$ cat src/rtl/main_fsm_pkg.sv
// Shared types and constants for the start/ready sequencer.
//   state_e      : sequencer state, 2-bit encoding (2'b11 unused, recovers to StIdle)
//   OUT_W        : width of the count output
//   LAST_DEFAULT : default terminal count
package main_fsm_pkg;

    typedef enum logic [1:0] {
        StIdle = 2'b00,
        StRun  = 2'b01,
        StDone = 2'b10
    } state_e;

    localparam int unsigned OUT_W        = 5;
    localparam int unsigned LAST_DEFAULT = 31;

endpackage

$ cat src/rtl/main_step_counter.sv
// OUT_W-bit up-counter with synchronous clear and enable.
//   clk_i  : clock, rising edge
//   clr_i  : synchronous clear to zero (wins over en_i)
//   en_i   : increment by one on the next edge
//   cnt_o  : registered count
//   last_o : high when the next increment lands on Last
module main_step_counter
    import main_fsm_pkg::*;
#(
    parameter int unsigned Last = LAST_DEFAULT
) (
    input  logic             clk_i,
    input  logic             clr_i,
    input  logic             en_i,
    output logic [OUT_W-1:0] cnt_o,
    output logic             last_o
);

    localparam logic [OUT_W-1:0] LastW = OUT_W'(Last);

    logic [OUT_W-1:0] cnt_q;
    logic [OUT_W-1:0] cnt_d;
    logic [OUT_W-1:0] cnt_inc;

    always_comb begin
        cnt_inc = cnt_q + OUT_W'(1);
        cnt_d   = cnt_q;
        if (clr_i) begin
            cnt_d = '0;
        end else if (en_i) begin
            cnt_d = cnt_inc;
        end
    end

    always_ff @(posedge clk_i) begin
        cnt_q <= cnt_d;
    end

    assign cnt_o  = cnt_q;
    assign last_o = (cnt_inc == LastW);

endmodule

$ cat src/rtl/main_fsm.sv
// Start/ready sequencer. On a start request the count runs 0..LAST, one step per clock,
// then ready is raised and the final value is held until start drops.
//   clk_p : clock, all state updates on rising edge
//   reset : synchronous, active-low
//   start : level start request, only looked at in idle and done
//   out   : registered count value
//   ready : registered done flag, high only in the done state
module main_fsm
    import main_fsm_pkg::*;
#(
    parameter int unsigned LAST = LAST_DEFAULT
) (
    input  logic             clk_p,
    input  logic             reset,
    input  logic             start,
    output logic [OUT_W-1:0] out,
    output logic             ready
);

    state_e state_q;
    state_e state_d;
    logic   ready_q;
    logic   ready_d;
    logic   cnt_clr;
    logic   cnt_en;
    logic   cnt_last;

    always_comb begin
        state_d = state_q;
        ready_d = ready_q;
        cnt_clr = 1'b0;
        cnt_en  = 1'b0;
        case (state_q)
            StIdle: begin
                if (start) begin
                    state_d = StRun;
                    ready_d = 1'b0;
                    cnt_clr = 1'b1;
                end
            end
            StRun: begin
                cnt_en = 1'b1;
                if (cnt_last) begin
                    state_d = StDone;
                    ready_d = 1'b1;
                end
            end
            StDone: begin
                ready_d = 1'b1;
                // A held-high start keeps us here; it must drop before a new run.
                if (!start) begin
                    state_d = StIdle;
                    ready_d = 1'b0;
                end
            end
            default: begin
                state_d = StIdle;
                ready_d = 1'b0;
                cnt_clr = 1'b1;
            end
        endcase
    end

    always_ff @(posedge clk_p) begin
        if (!reset) begin
            state_q <= StIdle;
            ready_q <= 1'b0;
        end else begin
            state_q <= state_d;
            ready_q <= ready_d;
        end
    end

    main_step_counter #(
        .Last (LAST)
    ) u_counter (
        .clk_i  (clk_p),
        .clr_i  (cnt_clr | ~reset),
        .en_i   (cnt_en),
        .cnt_o  (out),
        .last_o (cnt_last)
    );

    assign ready = ready_q;

endmodule

$ cat config.mk
export PLATFORM = ihp-sg13g2
export DESIGN_NAME = main_fsm
export DESIGN_NICKNAME = d
export VERILOG_FILES = /design/src/rtl/main_fsm_pkg.sv /design/src/rtl/main_step_counter.sv /design/src/rtl/main_fsm.sv
export SDC_FILE = /design/constraint.sdc
export NUM_CORES = 1
export LEC_CHECK = 0
export ABC_CLOCK_PERIOD_IN_PS = 1630
export BUFFER_PORTS_ARGS = -buffer_cell sg13g2_buf_2
export CORE_AREA = 30 30 93 96
export DETAILED_ROUTE_END_ITERATION = 12
export DIE_AREA = 0 0 123 126
export PLACE_DENSITY = 0.43
export SKIP_CTS_REPAIR_TIMING = 1
export SYNTH_ARGS = -nofsm -noshare
export SYNTH_HDL_FRONTEND = slang
export SYNTH_SLANG_ARGS = --single-unit
$ cat constraint.sdc
create_clock -name clk_p -period 1.63 [get_ports clk_p]
set_input_delay 0.163 -clock clk_p [delete_from_list [all_inputs] [get_ports clk_p]]
set_output_delay 0.163 -clock clk_p [all_outputs]
set_load 0.02 [all_outputs]
==> results of run 1 <==
==> final timing paths <==
check | depth (start not counted) | end | start
worst max-delay path | 4 | u_counter.cnt_o[3] | state_q[0]
worst min-delay path | 2 | state_q[1] | reset
worst max register to register | 4 | u_counter.cnt_o[3] | state_q[0]
worst min register to register | 1 | state_q[0] | state_q[0]
==> flip-flops by register name (all words and copies together) (netlist names) <==
register / cells
u_counter.cnt_o: 5
state_q: 2
ready: 1
==> kinds of logic after synthesis <==
| logic type | Yosys count |
|---|---|
| AOI/OAI and AO/OA | 5 |
| xor gates and xnor gates | 5 |
| DFF | 8 |
| other | 1 |
| and+or+nand+nor | 23 |
==> final cells by class <==
type / instances / area, um^2 / area share (%)
sequential: 8 / 392 / 44.9
tie: 8 / 58.1 / 6.65
timing repair buffer: 8 / 72.6 / 8.32
multi-input combinational: 33 / 323 / 37.0
clock buffer: 3 / 27.2 / 3.12
==> metal layers <==
layer   global-route usage (%)  vias to the layer above  wire (um)
Metal5                       0                        -          0
Metal4                       0                        0          0
Metal3                    2.45                        0        705
Metal2                    2.75                      127        623
Metal1                       -                      177          -
==> stage by stage <==
step	utilization, %	instances	total power [uW]
detailed placement	21.1	57	297
global route	21.8	60	389
global placement	21.1	57	297
CTS	21.8	60	380
finish	21.8	60	373
floorplan	-	49	289
==> cell usage after synthesis <==
cell type	count
xor2_1	4
a22oi_1	1
o21ai_1	1
dfrbpq_1	8
nand4_1	3
nor2b_1	4
nand3_1	2
xnor2_1	1
a21oi_1	2
nor2b_2	1
a221oi_1	1
nand2_1	4
tiehi	1
nand2b_1	1
nor2_1	7
and2_1	1
==> power groups by stage <==
stage	sequential, uW	combinational (uW)	clock, uW
after floorplan	277	12.4	0
after global routing	272	22.1	94.1
final	273	19.7	80.4
after global placement	276	20.2	0
after CTS	272	20.2	87.9
after detailed placement	277	20.1	0
==> worst max-delay path: cells and delay by family, from the launching register on <==
kind / cells / cell delay (ns)
XOR/XNOR: 1 / 0.12
AND/OR/NAND/NOR: 3 / 0.42
flip-flops: 1 / 0.24
==> summary.txt, run 1 <==
Placement Rows = 17
CORE AREA = 0.00401 mm^2
placed inst area = 846 um^2
area grow syn2layout = 20.9%
largest family of logic cells by synthesized area = simple AND/OR/NAND/NOR gates
commonest non-fill, non-tap cells in the layout = buf_2, dfrbpq_1, tiehi
xor/xnor share of the synthesized area = 10.1%
simple-gate share of the synthesized area = 27.4%
Overall Global Routing Usage = 1.30%
DRC = 0
Port Buffer Count = 8
setup TNS = 0 ns
largest net degree at the start of global routing = 8
count of pins over their slew limit = 0
slowest CP cell = dfrbpq_1
die width = 123 um
Sw Share = 15.8%
Max stage delay on crit path = 0.24 ns
vias post-DR = 304
Leak Pwr = 0.196 uW
initial DRC count = 41
Min Hold Slack = 0.179 ns
pre-CTS setup slack = 0.734 ns
IO Count = 9
Max Buffers Root-to-Sink = 2
RSZ-0062 raised after global routing = false
Root Buffer = buf_2
VDD IR max = 0.954 mV
sequential fraction of the synthesis area = 54.3%
Clock Latency Late Sink = 0.15 ns
P per Cell Area = 427 mW/mm^2
final setup vio count = 0
Mean Syn Cell Area = 17.2 um^2
Yosys top cell area share = 54.3%
Layout Cell Area excl Fill = 873 um^2
post-synth top area cell = dfrbpq_1
Final Skew = 0.00171 ns
max-fanout violation count = 0
share of cells above drive strength 1 = 20.0%
Via density = 5.07
Die H = 126 um
synth unique cells = 16
CP max FO = 7
Post-Syn Area = 722 um^2
TritonCTS buffer count = 3
synthesized flop and latch total = 8
DP Wirelength = 1.04 mm
fmax = 1090 MHz
final count of hold timing violations = 0
vias in the first global route = 339
Int Power = 314 uW
mux cell area share after synthesis = 0%
Fillers = 294
Clock power frac = 21.6%
Wirelength per Cell = 22.2 um
crit path launch type = flip-flop
Syn Inst Count = 42
R2R setup slack = 0.71 ns
DRT Pass-1 Iters = 2
worst-margin pin slew = 0.220 ns
post-layout minimum cycle time = 0.916 ns
H-tree levels = 1
GR Overflow Total = 0
full die area = 0.0155 mm^2
tap cell instance count = 0
ANT cells = 0
worst path cell trace = nor2b_2, nand4_1, xor2_1, nor2_1
Psw = 58.8 uW
Combinational Power Share = 5.3%
final worst slack = 0.714 ns
Worst Hold Class = in2reg
DRT antenna net count = 0
CTS tree = built
final WL = 1.33 mm
Final #Nets = 65
dominant cells by area after synthesis = dfrbpq_1, xor2_1, nor2_1, nor2b_1, nand4_1
initial antenna violation count = 0
Max-Cap Viols = 0
sequential share of power = 73.1%
crit path DAT = 0.95 ns
outcome = finished, final reports clean
WP data required = 1.66 ns
crit end category = flip-flop
Compound-Gate Fraction of Synth Area = 7.28%
Setup CP Type = reg2reg
Initial Utilization = 18.0%
Slew HR = 91.2%
Synthesis Warnings = 1
Final period util = 56.2%
first-pass GRT wire length = 2.02 mm
most common cell after layout, fill and taps aside = buf_2
clock sink count = 8
GPL Wtd Cong = 0.483
register clock-pin slew on the reported worst setup and hold paths = 0.05 ns
Power figures use the tool's default switching activity.
==> run 2: changes to the inputs <==
Settings changed: ABC_CLOCK_PERIOD_IN_PS 1630 to 950.
Clock period 1.63 ns to 0.95 ns, I/O delays scaled along.
==> summary.txt, run 2 (synthesis gave the netlist of run 1 again) <==
TritonCTS buffer count = 3
slowest CP cell = dfrbpq_1
worst-margin pin slew = 0.143 ns
routed wl Metal3 = 726 um
IO Count = 9
Max stage delay on crit path = 0.24 ns
largest net degree at the start of global routing = 8
Clock Latency Late Sink = 0.16 ns
setup TNS = 0 ns
crit end category = flip-flop
Wirelength per Cell = 21.8 um
max-fanout violation count = 0
WP data required = 0.99 ns
Final #Nets = 68
Psw = 103 uW
final count of hold timing violations = 0
Bufs and invs on worst path = 0
pre-CTS setup slack = 0.158 ns
GR peak layer = Metal2
share of cells above drive strength 1 = 19.0%
Clock power frac = 21.5%
Final Skew = 0.00422 ns
H-tree levels = 1
Metal2 Wirelength = 645 um
vias in the first global route = 329
Root Buffer = buf_2
die width = 123 um
initial DRC count = 8
Largest register FFs = 5
initial antenna violation count = 0
register clock-pin slew on the reported worst setup and hold paths = 0.05 ns
first-pass GRT wire length = 1.99 mm
total power draw = 644 uW
DRT Pass-1 Iters = 2
fmax = 1260 MHz
count of pins over their slew limit = 0
Max Buffers Root-to-Sink = 2
GPL Wtd Cong = 0.485
final setup vio count = 0
Leak Pwr = 0.194 uW
crit path DAT = 0.83 ns
clock sink count = 8
Int Power = 541 uW
most common cell after layout, fill and taps aside = buf_2
Via density = 5.30
grt Metal2 use = 2.69%
CTS tree = built
Initial Utilization = 18.0%
ANT cells = 0
Max-Cap Viols = 0
Die H = 126 um
CORE AREA = 0.00401 mm^2
crit path launch type = flip-flop
post-layout minimum cycle time = 0.796 ns
Global Route Metal3 Usage = 2.50%
sequential share of power = 72.4%
Slew HR = 94.3%
full die area = 0.0155 mm^2
post-layout util = 22.3%
final WL = 1.37 mm
crit-path leading delay family = simple AND/OR/NAND/NOR gates
Sw Share = 16.0%
Worst Hold Class = in2reg
VDD IR max = 1.71 mV
outcome = finished, final reports clean
DRT antenna net count = 0
Port Buffer Count = 8
P per Cell Area = 720 mW/mm^2
Placement Rows = 17
DP Wirelength = 1.08 mm
Overall Global Routing Usage = 1.30%
Setup CP Type = reg2reg
DRC = 0
RSZ-0062 raised after global routing = false
Metal4 usage = 0%
area grow syn2layout = 23.9%
Combinational Power Share = 6.0%
GR Overflow Total = 0
Metal4 wire length = 2 um
vias post-DR = 334
CP max FO = 5
tap cell instance count = 0
Final period util = 83.8%
worst path cell trace = nand4_1, nor2_1, a221oi_1, nor2b_1
commonest non-fill, non-tap cells in the layout = buf_2, dfrbpq_1, tiehi
final worst slack = 0.154 ns
[run 2: cell types whose count changed in the layout (fill, tap and decap cells not counted)]
| cell | change |
|---|---|
| buf_1 | +3 |
[run 2: worst paths after layout]
check                                          end  cells past startpoint          startpoint  slack (ns)
worst max-delay path                         ready                      4  u_counter.cnt_o[2]        0.15
worst min-delay path                         ready                      2               reset        0.11
worst max register to register               ready                      4  u_counter.cnt_o[2]        0.15
worst min register to register  u_counter.cnt_o[4]                      2  u_counter.cnt_o[4]        0.36
[run 2: final cells by class]
cell class | instances | area, um^2
Fill cell | 296 | 3120
Sequential cell | 8 | 392
Clock buffer | 3 | 27.2
Multi-Input combinational cell | 33 | 323
Tie cell | 8 | 58.1
Timing Repair Buffer | 11 | 94.3
[run 2: metrics by stage]
stage | hold WS [ns] | instances | area, um^2
3_5_place_dp | 0.277 | 60 | 867
4_1_cts | 0.100 | 63 | 894
2_1_floorplan | 0.185 | 49 | 773
3_3_place_gp | 0.277 | 60 | 867
5_1_grt | 0.0989 | 63 | 894
6_report | 0.108 | 63 | 894
[run 2: power groups by stage]
stage          combinational [uW]  clock [uW]  sequential, uW
2_1_floorplan                21.2           0             475
3_3_place_gp                 39.6           0             473
3_5_place_dp                 39.0           0             473
4_1_cts                      39.2         150             466
5_1_grt                      43.5         161             466
6_report                     38.9         139             466
[run 2: per-layer routing]
metal | vias up | share of wire [%]
Metal5 | - | 0
Metal4 | 0 | 0.15
Metal3 | 2 | 53
Metal2 | 148 | 47
Metal1 | 184 | -
